--- config.mk ---
export PLATFORM = ihp-sg13g2
export DESIGN_NAME = ram_port_arbiter
export DESIGN_NICKNAME = d
export VERILOG_FILES = /design/src/rtl/ram_arb_pkg.sv /design/src/rtl/ram_arb_fsm.sv /design/src/rtl/ram_port_arbiter.sv
export SDC_FILE = /design/constraint.sdc
export NUM_CORES = 1
export LEC_CHECK = 0
export BUFFER_PORTS_ARGS = -buffer_cell sg13g2_buf_2
export CAP_MARGIN = 25
export CORE_AREA = 20 20 83 86
export DETAILED_ROUTE_END_ITERATION = 8
export DIE_AREA = 0 0 103 106
export PLACE_DENSITY_LB_ADDON = 0.12
export REMOVE_ABC_BUFFERS = 1
export SYNTH_ARGS = -nofsm -noshare
export SYNTH_HDL_FRONTEND = slang
export SYNTH_HIERARCHICAL = 1
export SYNTH_SLANG_ARGS = --single-unit
--- constraint.sdc ---
create_clock -name clk -period 1.2 [get_ports clk]
set_input_delay 0.12 -clock clk [delete_from_list [all_inputs] [get_ports clk]]
set_output_delay 0.12 -clock clk [all_outputs]
set_load 0.03 [all_outputs]
--- src/rtl/ram_arb_pkg.sv ---
// Shared types and helpers for the two-port RAM arbiter.
// Fixed-priority build selected with ARB_FIXED_PRIORITY_EN (see ram_arb_fsm).
package ram_arb_pkg;

  typedef enum logic [1:0] {
    StIdle,
    StOwnA,
    StOwnB
  } arb_state_e;

  localparam logic PortA = 1'b0;
  localparam logic PortB = 1'b1;

  // Enough bits to hold 0..max_burst inclusive.
  function automatic int unsigned beat_cnt_width(input int unsigned max_burst);
    return (max_burst < 1) ? 1 : $clog2(max_burst + 1);
  endfunction

endpackage

--- src/rtl/ram_arb_fsm.sv ---
// Winner selection, owner state, burst counter and last-winner tracking.
// ARB_FIXED_PRIORITY_EN defined: A always wins contention; otherwise round-robin with burst cap.
module ram_arb_fsm
  import ram_arb_pkg::*;
#(
  parameter int unsigned MAX_BURST = 4
) (
  input  logic clk_i,
  input  logic rst_ni,
  input  logic req_a_i,
  input  logic req_b_i,
  output logic gnt_a_o,
  output logic gnt_b_o
);

  localparam int unsigned CntW = beat_cnt_width(MAX_BURST);
  localparam logic [CntW-1:0] MaxCnt = CntW'(MAX_BURST);

  arb_state_e state_q, state_d, own_state;
  logic [CntW-1:0] beat_cnt_q, beat_cnt_d;
  logic last_q, last_d;
  logic win_vld, win_port;

  always_comb begin
    win_vld  = req_a_i | req_b_i;
    win_port = PortA;
    if (req_a_i && req_b_i) begin
`ifdef ARB_FIXED_PRIORITY_EN
      win_port = PortA;
`else
      if (state_q == StOwnA && beat_cnt_q < MaxCnt) begin
        win_port = PortA;
      end else if (state_q == StOwnB && beat_cnt_q < MaxCnt) begin
        win_port = PortB;
      end else begin
        win_port = ~last_q;
      end
`endif
    end else if (req_b_i) begin
      win_port = PortB;
    end
  end

  always_comb begin
    state_d    = state_q;
    beat_cnt_d = beat_cnt_q;
    last_d     = last_q;
    own_state  = (win_port == PortA) ? StOwnA : StOwnB;
    if (!win_vld) begin
      state_d    = StIdle;
      beat_cnt_d = '0;
    end else begin
      last_d = win_port;
      if (own_state == state_q) begin
        if (beat_cnt_q < MaxCnt) beat_cnt_d = beat_cnt_q + 1'b1;
      end else begin
        state_d    = own_state;
        beat_cnt_d = CntW'(1);
      end
    end
  end

  always_comb begin
    gnt_a_o = win_vld & (win_port == PortA);
    gnt_b_o = win_vld & (win_port == PortB);
  end

  // last resets to B so that A wins the first contention.
  always_ff @(posedge clk_i or negedge rst_ni) begin
    if (!rst_ni) begin
      state_q    <= StIdle;
      beat_cnt_q <= '0;
      last_q     <= PortB;
    end else begin
      state_q    <= state_d;
      beat_cnt_q <= beat_cnt_d;
      last_q     <= last_d;
    end
  end

endmodule

--- src/rtl/ram_port_arbiter.sv ---
// Shares one single-port synchronous RAM between requesters A and B; holds the mem_* mux and
// rvalid pipeline. Build with ARB_FIXED_PRIORITY_EN for fixed A-over-B priority.
module ram_port_arbiter
  import ram_arb_pkg::*;
#(
  parameter int unsigned ADDR_SIZE  = 6,
  parameter int unsigned DATA_BITS  = 8,
  parameter int unsigned NO_OF_ADDR = 64,
  parameter int unsigned MAX_BURST  = 4
) (
  input  logic                 clk,
  input  logic                 rst_n,
  input  logic                 req_a,
  input  logic                 we_a,
  input  logic [ADDR_SIZE-1:0] addr_a,
  input  logic [DATA_BITS-1:0] wdata_a,
  output logic                 gnt_a,
  output logic                 rvalid_a,
  output logic [DATA_BITS-1:0] rdata_a,
  input  logic                 req_b,
  input  logic                 we_b,
  input  logic [ADDR_SIZE-1:0] addr_b,
  input  logic [DATA_BITS-1:0] wdata_b,
  output logic                 gnt_b,
  output logic                 rvalid_b,
  output logic [DATA_BITS-1:0] rdata_b,
  output logic                 mem_en,
  output logic                 mem_we,
  output logic [ADDR_SIZE-1:0] mem_addr,
  output logic [DATA_BITS-1:0] mem_wdata,
  input  logic [DATA_BITS-1:0] mem_rdata
);

  // Addresses are not range-checked against NO_OF_ADDR; only the parameters are sanity-checked.
  if (MAX_BURST < 1) begin : g_bad_burst
    $error("MAX_BURST must be at least 1");
  end
  if (NO_OF_ADDR > (64'd1 << ADDR_SIZE)) begin : g_bad_depth
    $error("NO_OF_ADDR exceeds the address space");
  end

  logic rvalid_a_q, rvalid_a_d;
  logic rvalid_b_q, rvalid_b_d;

  ram_arb_fsm #(
    .MAX_BURST(MAX_BURST)
  ) u_fsm (
    .clk_i  (clk),
    .rst_ni (rst_n),
    .req_a_i(req_a),
    .req_b_i(req_b),
    .gnt_a_o(gnt_a),
    .gnt_b_o(gnt_b)
  );

  always_comb begin
    mem_en    = gnt_a | gnt_b;
    mem_we    = 1'b0;
    mem_addr  = '0;
    mem_wdata = '0;
    if (gnt_a) begin
      mem_we    = we_a;
      mem_addr  = addr_a;
      mem_wdata = wdata_a;
    end else if (gnt_b) begin
      mem_we    = we_b;
      mem_addr  = addr_b;
      mem_wdata = wdata_b;
    end
  end

  always_comb begin
    rvalid_a_d = gnt_a & ~we_a;
    rvalid_b_d = gnt_b & ~we_b;
  end

  always_ff @(posedge clk or negedge rst_n) begin
    if (!rst_n) begin
      rvalid_a_q <= 1'b0;
      rvalid_b_q <= 1'b0;
    end else begin
      rvalid_a_q <= rvalid_a_d;
      rvalid_b_q <= rvalid_b_d;
    end
  end

  assign rvalid_a = rvalid_a_q;
  assign rvalid_b = rvalid_b_q;
  assign rdata_a  = mem_rdata;
  assign rdata_b  = mem_rdata;

endmodule

==> results_dict.tcl, run 1 <==
set metrics [dict create \
    core-area_um2 3770 \
    drive_gt1_share_pct 52.7 \
    max_stage_delay_ps 200 \
    synth_cells 111 \
    finClkSkew_ps 1.04 \
    ios 78 \
    rows 16 \
    place_congestion 0.578 \
    netlist_area_um2 1410 \
    ys_top_cells_by_area "dfrbpq_1 28%, nand2_1 12%, o21ai_1 12%, buf_1 8.2%, buf_8 6.7%" \
    grt_pass1_wl_um 5640 \
    dp_cells 161 \
    grt_usage_pct 4.73 \
    cts-buffers-inserted 3 \
    slew_violations 0 \
    floorplan.initialDensity_pct 37.4 \
    outcome "finished, violations left" \
    r2r_end "rvalid_b$_DFF_PN0_" \
    grt_pass1_vias 855 \
    critPathLaunchType "register" \
    nets 211 \
    criticalPathCategory "reg -> out" \
    area.growth.synth_to_final_pct 37.8 \
    cp_slowest_cell "dfrbpq_2" \
    grt_max_degree 9 \
    power_density_nw_per_um2 432 \
    routedWlPerCell_um 23.3 \
    layout.area.seq_um2 396 \
    hold_violations 0 \
    min_period_ps 1290 \
    critPathArrivalTime_ps 1170 \
    synth_area_leader_cell "dfrbpq_1" \
    die-width_um 103 \
    clockBufferDepth 2 \
    clk_pin_slew_ps 50 \
    critPathMaxFanout 7 \
    gr-total-overflow 0 \
    drv_fanout 0 \
    via_per_inst 4.98 \
    ant_nets 0 \
    holdPathStages 2 \
    reg2reg_depth 6 \
    clk_latency_ps 140 \
    avgSynthCellArea_um2 12.7 \
    detail_route.drc_violations 0 \
    synth-seq-cells 8 \
    die_h_um 106 \
    regToRegSetupSlack_ps 250 \
    dp_hpwl_um 3330 \
    drt_iter0_markers 49 \
    required_ps 1080 \
    min_to "rvalid_a$_DFF_PN0_" \
    vdd_drop_max_mv 2.44 \
    cts_tree "built" \
    drt-total-wl_um 3890 \
    ctsHtreeMaxLevel 1 \
    multi_input_comb_area_um2 733 \
    port_buffers 53 \
    num_vias 832 \
    cp_cell_sequence "o21ai_1, and2_1, o21ai_1, and2_2, buf_1, nand2_2, o21ai_1, buf_2" \
    yosysSeqAreaShare_pct 27.8 \
    cts.sinks 8 \
    antenna_found_initial 0 \
    min_path_type "in -> reg" \
    finalCritPeriodShare_pct 108 \
    stdcell_count 167 \
    slew_headroom_pct 94.6 \
    synth_top_cell_area_share_pct 27.8 \
    fillerInstances 243 \
    p_leak_nw 128 \
    crit_top_cell "o21ai_1" \
    violations "negative setup slack" \
    worst_pin_slew_ps 134 \
    setup_viol 16 \
    drt_pre_antenna_iters 4 \
    worst_slack_ps -91.7 \
    finalInstanceArea_um2 1950 \
    synth_cell_types 23 \
    ctsRootBufferMaster "buf_2" \
    pre_cts_ws_ps -37.4 \
    rsz0062_at_grt "true" \
    hp-start "we_a" \
    fmax_ghz 0.774 \
    crit_buf_inv 2 \
    ys_warn_count 4 \
    postPlaceCellArea_um2 1770 \
    end_kind "output port" \
    die_area_um2 10900 \
    cap_violations 0 \
    diodes 0 \
    critPathTopFamily "simple AND/OR/NAND/NOR gates" \
    p_total_mw 0.841 \
    tap_cells 0 \
    r2r-start "u_fsm/state_q[1]$_DFFE_PN0P_" \
]
## sequential cells by signal, indices dropped and copies added (netlist names)
register          count
u_fsm/beat_cnt_q      3
rvalid_b              1
u_fsm/last_q          1
rvalid_a              1
u_fsm/state_q         2
## where the power goes
| group | internal (mW) | switching [mW] |
|---|---|---|
| combinational | 0.163 | 0.183 |
| sequential | 0.385 | 0.00876 |
| clock | 0.0493 | 0.0513 |
## synthesized netlist by cell type
| cell type | n |
|---|---|
| nand2_1 | 24 |
| a21o_1 | 2 |
| buf_16 | 2 |
| nand2b_1 | 1 |
| o21ai_1 | 18 |
| a221oi_1 | 1 |
| or2_2 | 1 |
| nand3_1 | 1 |
| nor3_1 | 1 |
| a21oi_1 | 3 |
| nand2_2 | 8 |
| inv_1 | 4 |
| a22oi_1 | 2 |
| dfrbpq_1 | 8 |
| nor2b_1 | 4 |
| nor2_1 | 4 |
| nand4_1 | 1 |
| buf_1 | 16 |
| xor2_1 | 1 |
| and2_1 | 3 |
| buf_8 | 4 |
| nor2b_2 | 1 |
| xnor2_1 | 1 |
## how the worst max path moves through the flow
stage	from	end	slack, ps	cells past startpoint
final	u_fsm/state_q[1]$_DFFE_PN0P_	mem_addr[0]	-90	8
after global routing	u_fsm/beat_cnt_q[2]$_DFFE_PN0P_	mem_wdata[2]	-190	8
after CTS	u_fsm/beat_cnt_q[2]$_DFFE_PN0P_	mem_wdata[2]	-110	8
after detailed placement	u_fsm/beat_cnt_q[2]$_DFFE_PN0P_	mem_addr[2]	-40	8
after global placement	u_fsm/beat_cnt_q[2]$_DFFE_PN0P_	mem_addr[3]	10	8
after floorplan	u_fsm/beat_cnt_q[2]$_DFFE_PN0P_	mem_addr[0]	-620	5
## cell type report
class                           count  share of cell area (%)
Inverter                            4                    1.12
Timing Repair Buffer               75                    39.5
Clock buffer                        3                    1.40
Multi-Input combinational cell     77                    37.7
Sequential cell                     8                    20.3
## routing by layer
metal	track usage (%)	up-vias	wire (um)
Metal1	-	466	-
Metal2	13.3	354	2330
Metal3	6.62	12	1510
Metal4	0	0	55
Metal5	0	-	0
## cell usage in the layout, fill, tap and decap left out, drive strengths merged
master  Yosys  layout
nor2        4       4
buf        22      78
nor2b       5       5
o21ai      18      18
and2        3       3
nand2      32      32
dfrbpq      8       8
nand2b      1       1
xnor2       1       1
a21oi       3       3
nand4       1       1
or2         1       1
nor3        1       1
a21o        2       2
a221oi      1       1
xor2        1       1
inv         4       4
nand3       1       1
a22oi       2       2
## logic make-up after synthesis
kind of cell              Yosys count  synth area share (%)
and+or+nand+nor                    49                  29.4
AOI/OAI and AO/OA                  26                  17.9
buffers and inverters              26                  22.9
DFF                                 8                  27.8
xor gates and xnor gates            2                  2.06
## metrics by stage
| stage | utilization [%] | setup TNS, ps | hold slack (ps) |
|---|---|---|---|
| after floorplan | - | -10350 | 173 |
| after global placement | 46.8 | 0 | 241 |
| after detailed placement | 46.8 | -247 | 241 |
| after CTS | 50.7 | -1460 | 82.9 |
| after global routing | 51.5 | -2550 | 80.5 |
| final | 51.5 | -1240 | 87.5 |
## timing repair
item,4_1_cts,5_1_grt
setup buffers,3,0
gates resized for setup,20,7
hold buffers,0,0
setup endpoints to repair,18,18
pin swaps,12,5
Power figures use the tool's default switching activity.
==> run 2, diff against run 1 <==
Settings changed: PLACE_DENSITY set to 0.74, PLACE_DENSITY_LB_ADDON 0.12 to unset.
==> run 2 against run 1 <==
Effect of this change:
- the flow still finishes with violations (negative setup slack)
- critical path depth stayed put
- cell area increased by 1.3%
- worst hold slack got worse by 8.0 ps
- first-iteration DRC count increased by 6.1%
- die area did not move
==> results_dict.tcl, run 2 (synthesis results as in run 1) <==
set metrics [dict create \
    outcome "finished, violations left" \
    violations "negative setup slack" \
    finClkSkew_ps 6.51 \
    die-width_um 103 \
    fin_setup_tns_ps -1580 \
    drt-total-wl_um 3920 \
    drv_fanout 0 \
    finalInstanceArea_um2 1970 \
    ctsRootBufferMaster "buf_2" \
    core-area_um2 3770 \
    cts_tree "built" \
    ios 78 \
    slew_headroom_pct 94.5 \
    ctsHtreeMaxLevel 1 \
    clockBufferDepth 2 \
    cts-buffers-inserted 3 \
    slew_violations 0 \
    ant_nets 0 \
    nets 207 \
    die_area_um2 10900 \
    top_register "u_fsm/beat_cnt_q" \
    setup_viol 16 \
    fmax_ghz 0.751 \
    via_per_inst 5.21 \
    grt_pass1_vias 892 \
    die_h_um 106 \
    finalCritPeriodShare_pct 111 \
    place_congestion 0.637 \
    critPathMaxFanout 5 \
    antenna_found_initial 0 \
    dp_hpwl_um 3180 \
    grt_usage_pct 4.91 \
    layout_commonest_cell "buf_2" \
    area.growth.synth_to_final_pct 39.6 \
    gr-total-overflow 0 \
    grt_pass1_wl_um 5720 \
    worst_pin_slew_ps 138 \
    cts.sinks 8 \
    required_ps 1080 \
    criticalPathCategory "reg -> out" \
    rsz0062_at_grt "true" \
    drt_pre_antenna_iters 4 \
    drt_iter0_markers 52 \
    clk_pin_slew_ps 50 \
    cp_cell_sequence "o21ai_1, and2_2, o21ai_1, and2_2, buf_4, nand2_1, o21ai_1, buf_2" \
    num_vias 850 \
    floorplan.initialDensity_pct 37.4 \
    grt_max_degree 9 \
    hold_violations 0 \
    vdd_drop_max_mv 4.80 \
    fin_hold_ws_ps 79.5 \
    tap_cells 0 \
    detail_route.drc_violations 0 \
    critPathArrivalTime_ps 1210 \
    largest_reg_flops 3 \
    drive_gt1_share_pct 54.6 \
    crit_top_cell "o21ai_1" \
    rows 16 \
    cap_violations 0 \
    fin_util_pct 52.2 \
    ctsHoldBuffers 0 \
    clk_latency_ps 160 \
    critPathLaunchType "register" \
    worst_slack_ps -132 \
    top_regs "u_fsm/beat_cnt_q: 3 flops, u_fsm/state_q: 2 flops" \
    routedWlPerCell_um 24.1 \
    stdcell_count 163 \
    end_kind "output port" \
    power_density_nw_per_um2 440 \
    cp_slowest_cell "dfrbpq_2" \
    p_leak_nw 129 \
    postPlaceCellArea_um2 1740 \
    mostFrequentLayoutCells "55 x buf_2, 18 x nand2_1, 18 x o21ai_1" \
    min_path_type "in -> reg" \
    port_buffers 53 \
    dp_cells 155 \
    min_period_ps 1330 \
    diodes 0 \
    max_stage_delay_ps 210 \
]
==> run 2: worst max-delay path: cells and delay by family, from the launching register on <==
| family | cells | cell delay [ps] |
|---|---|---|
| AO/OA/AOI/OAI | 3 | 270 |
| flip-flops | 1 | 210 |
| buffers and inverters | 2 | 250 |
| AND/OR/NAND/NOR | 3 | 330 |
==> run 2: cell type report <==
cell class / instances / area (um2)
Fill cell: 226 / 1800
Timing Repair Buffer: 71 / 786
Multi-Input combinational cell: 77 / 738
Sequential cell: 8 / 397
Clock buffer: 3 / 27.2
Inverter: 4 / 21.8
==> run 2: power by group <==
group | total, mW | internal [mW] | switching, mW
clock network | 0.111 | 0.0495 | 0.0610
registers | 0.398 | 0.386 | 0.0122
logic | 0.358 | 0.172 | 0.185
total | 0.867 | 0.608 | 0.258
==> run 2: stage by stage <==
step | setup slack (ps) | power, mW
after global placement | 77.3 | 0.695
after global routing | -214 | 0.902
final | -132 | 0.867
after floorplan | -616 | 0.558
after CTS | -105 | 0.824
after detailed placement | 27.6 | 0.701
==> run 2: path summary, 6_finish.rpt <==
check	startpoint	slack, ps	end	depth (start not counted)
setup / recovery	u_fsm/state_q[1]$_DFFE_PN0P_	-130	mem_wdata[2]	8
hold / removal	we_a	80	rvalid_a$_DFF_PN0_	2
setup reg to reg	u_fsm/state_q[1]$_DFFE_PN0P_	250	rvalid_b$_DFF_PN0_	6
hold reg to reg	u_fsm/beat_cnt_q[1]$_DFFE_PN0P_	330	u_fsm/beat_cnt_q[1]$_DFFE_PN0P_	2
max in group asynchronous	rst_n	960	rvalid_b$_DFF_PN0_	1
min in group asynchronous	rst_n	210	u_fsm/beat_cnt_q[0]$_DFFE_PN0P_	1
==> run 2: repair_timing <==
| action | in CTS | in global routing |
|---|---|---|
| pin swaps | 8 | 9 |
| setup endpoints to repair | 17 | 18 |
| setup buffers | 1 | 4 |
| gates resized for setup | 14 | 16 |
| gates cloned | 0 | 0 |
==> run 2: routing by layer <==
| metal | vias up | wire length (um) | GRT usage (%) | share of wire [%] |
|---|---|---|---|---|
| Metal5 | - | 0 | 0 | 0 |
| Metal4 | 0 | 43 | 0 | 1.1 |
| Metal3 | 9 | 2260 | 10.0 | 58 |
| Metal2 | 386 | 1620 | 9.43 | 41 |
| Metal1 | 455 | - | - | - |
==> run 3, diff against run 2 <==
Settings changed: CORE_AREA 20 20 83 86 to unset, CORE_MARGIN set to 20, CORE_UTILIZATION set to 36, DIE_AREA 0 0 103 106 to unset, PLACE_DENSITY 0.74 to 0.76.
Clock period 1.2 ns to 1.15 ns, I/O delays scaled along.
==> run 3 against run 2 <==
Effect of this change:
- the run still ends with negative setup slack unresolved
- cell count up 3.7%
- largest power group unchanged
- via count up 8.6%
- cell area down 1.6%
- worst setup slack worse by 40 ps
- highest routed layer unchanged
==> results_dict.tcl, run 3 (synthesis results as in run 1) <==
set metrics [dict create \
    tap_cells 0 \
    cts.sinks 8 \
    max_stage_delay_ps 200 \
    core-area_um2 3540 \
    min_period_ps 1320 \
    die_area_um2 10500 \
    required_ps 1030 \
    outcome "finished, violations left" \
    mostFrequentLayoutCells "57 x buf_2, 20 x nand2_1, 18 x o21ai_1" \
    clockBufferDepth 2 \
    grt_usage_pct 5.24 \
    regToRegSetupSlack_ps 150 \
    min_path_type "in -> reg" \
    rows 15 \
    r2r-start "u_fsm/state_q[1]$_DFFE_PN0P_" \
    area.growth.synth_to_final_pct 37.4 \
    slew_violations 0 \
    holdPathStages 2 \
    ant_nets 0 \
    hold_violations 0 \
    critPathMaxFanout 8 \
    grt_pass1_wl_um 6100 \
    ios 78 \
    worst_slack_ps -172 \
    routedWlPerCell_um 24.3 \
    top_register "u_fsm/beat_cnt_q" \
    die_h_um 103 \
    setup_viol 16 \
    ctsRootBufferMaster "buf_2" \
    critPathLaunchType "register" \
    criticalPathCategory "reg -> out" \
    grt_pass1_vias 961 \
    min_to "rvalid_a$_DFF_PN0_" \
    slew_headroom_pct 94.2 \
    num_vias 923 \
    cp_slowest_cell "dfrbpq_2" \
    layout.area.seq_um2 397 \
    drt-total-wl_um 4110 \
    layout_commonest_cell "buf_2" \
    drt_pre_antenna_iters 4 \
    place_congestion 0.632 \
    drt_iter0_markers 42 \
    violations "negative setup slack" \
    cts-buffers-inserted 3 \
    via_per_inst 5.46 \
    end_kind "output port" \
    die-width_um 103 \
    clk_latency_ps 150 \
    nets 213 \
    cp_cell_sequence "o21ai_1, and2_1, o21ai_1, and2_2, buf_8, nand2_2, o21ai_1, buf_2" \
    r2r_end "rvalid_b$_DFF_PN0_" \
    multi_input_comb_area_um2 724 \
    p_leak_nw 116 \
    cts_tree "built" \
    p_total_mw 0.881 \
    diodes 0 \
    finalCritPeriodShare_pct 115 \
    reg2reg_depth 6 \
    fillerInstances 199 \
    largest_reg_flops 3 \
    drive_gt1_share_pct 50.3 \
    floorplan.initialDensity_pct 39.9 \
    fmax_ghz 0.756 \
    cap_violations 0 \
    dp_hpwl_um 3360 \
    gr-total-overflow 0 \
    clk_pin_slew_ps 50 \
    grt_max_degree 9 \
    ctsHtreeMaxLevel 1 \
    critPathArrivalTime_ps 1210 \
    ctsHoldBuffers 0 \
    crit_top_cell "o21ai_1" \
    top_regs "u_fsm/beat_cnt_q: 3 flops, u_fsm/state_q: 2 flops" \
    fin_hold_ws_ps 84.0 \
    antenna_found_initial 0 \
    hp-start "we_a" \
    detail_route.drc_violations 0 \
    power_density_nw_per_um2 454 \
    fin_util_pct 54.8 \
    worst_pin_slew_ps 145 \
    port_buffers 53 \
    vdd_drop_max_mv 3.67 \
    rsz0062_at_grt "true" \
    finClkSkew_ps 4.37 \
    drv_fanout 0 \
]
[run 3: changes by cell type in the layout (fill, tap and decap cells not counted), sizes merged]
cell	previous run	this run
buf	74	80
[run 3: per-layer routing]
layer | track usage, % | vias up | wire length, um
Metal4 | 0 | 0 | 77
Metal5 | 0 | - | 0
Metal2 | 10.0 | 433 | 1700
Metal1 | - | 468 | -
Metal3 | 10.8 | 22 | 2330
[run 3: worst max-delay path by stage]
stage                                    start           end  slack (ps)  depth (start not counted)
6_report          u_fsm/state_q[1]$_DFFE_PN0P_  mem_wdata[5]        -170                          8
4_1_cts           u_fsm/state_q[1]$_DFFE_PN0P_  mem_wdata[3]        -130                          9
3_3_place_gp          u_fsm/last_q$_DFFE_PN1P_  mem_wdata[6]          30                          8
3_5_place_dp   u_fsm/beat_cnt_q[2]$_DFFE_PN0P_  mem_wdata[2]         -30                          8
2_1_floorplan  u_fsm/beat_cnt_q[2]$_DFFE_PN0P_   mem_addr[0]        -660                          5
5_1_grt        u_fsm/beat_cnt_q[2]$_DFFE_PN0P_  mem_wdata[2]        -260                          8
[run 3: metrics by stage]
stage | worst slack (ps) | setup TNS (ps) | cells | instance area [um2]
floorplan | -661 | -11200 | 89 | 1110
CTS | -129 | -1850 | 167 | 1860
global route | -261 | -3770 | 169 | 1940
finish | -172 | -2230 | 169 | 1940
detailed placement | -26.5 | -38.5 | 161 | 1770
global placement | 26.3 | 0 | 161 | 1770
[run 3: repair_timing]
action / in CTS / in global routing
pin swaps: 4 / 6
endpoints found under the hold margin: 0 / 0
resized for setup: 10 / 11
setup buffers: 3 / 2
endpoints found under the setup margin: 17 / 18
[run 3: area by class of cell]
type	count	share of cell area [%]
clock buffers	3	1.40
multi-input cells	77	37.3
flip-flops and latches	8	20.5
repair buffers	77	39.7
inverters	4	1.12
[run 3: power breakdown]
part	internal [mW]	switching, mW	total, mW
Sequential	0.403	0.00954	0.413
Combinational	0.166	0.196	0.361
Clock	0.0515	0.0552	0.107
Total	0.621	0.260	0.881
[run 3: critical path: cells and delay by family, from the launching register on]
family | cells | cell delay (ps)
AND/OR/NAND/NOR | 3 | 340
AO/OA/AOI/OAI | 3 | 280
buffers and inverters | 2 | 250
flip-flops | 1 | 200
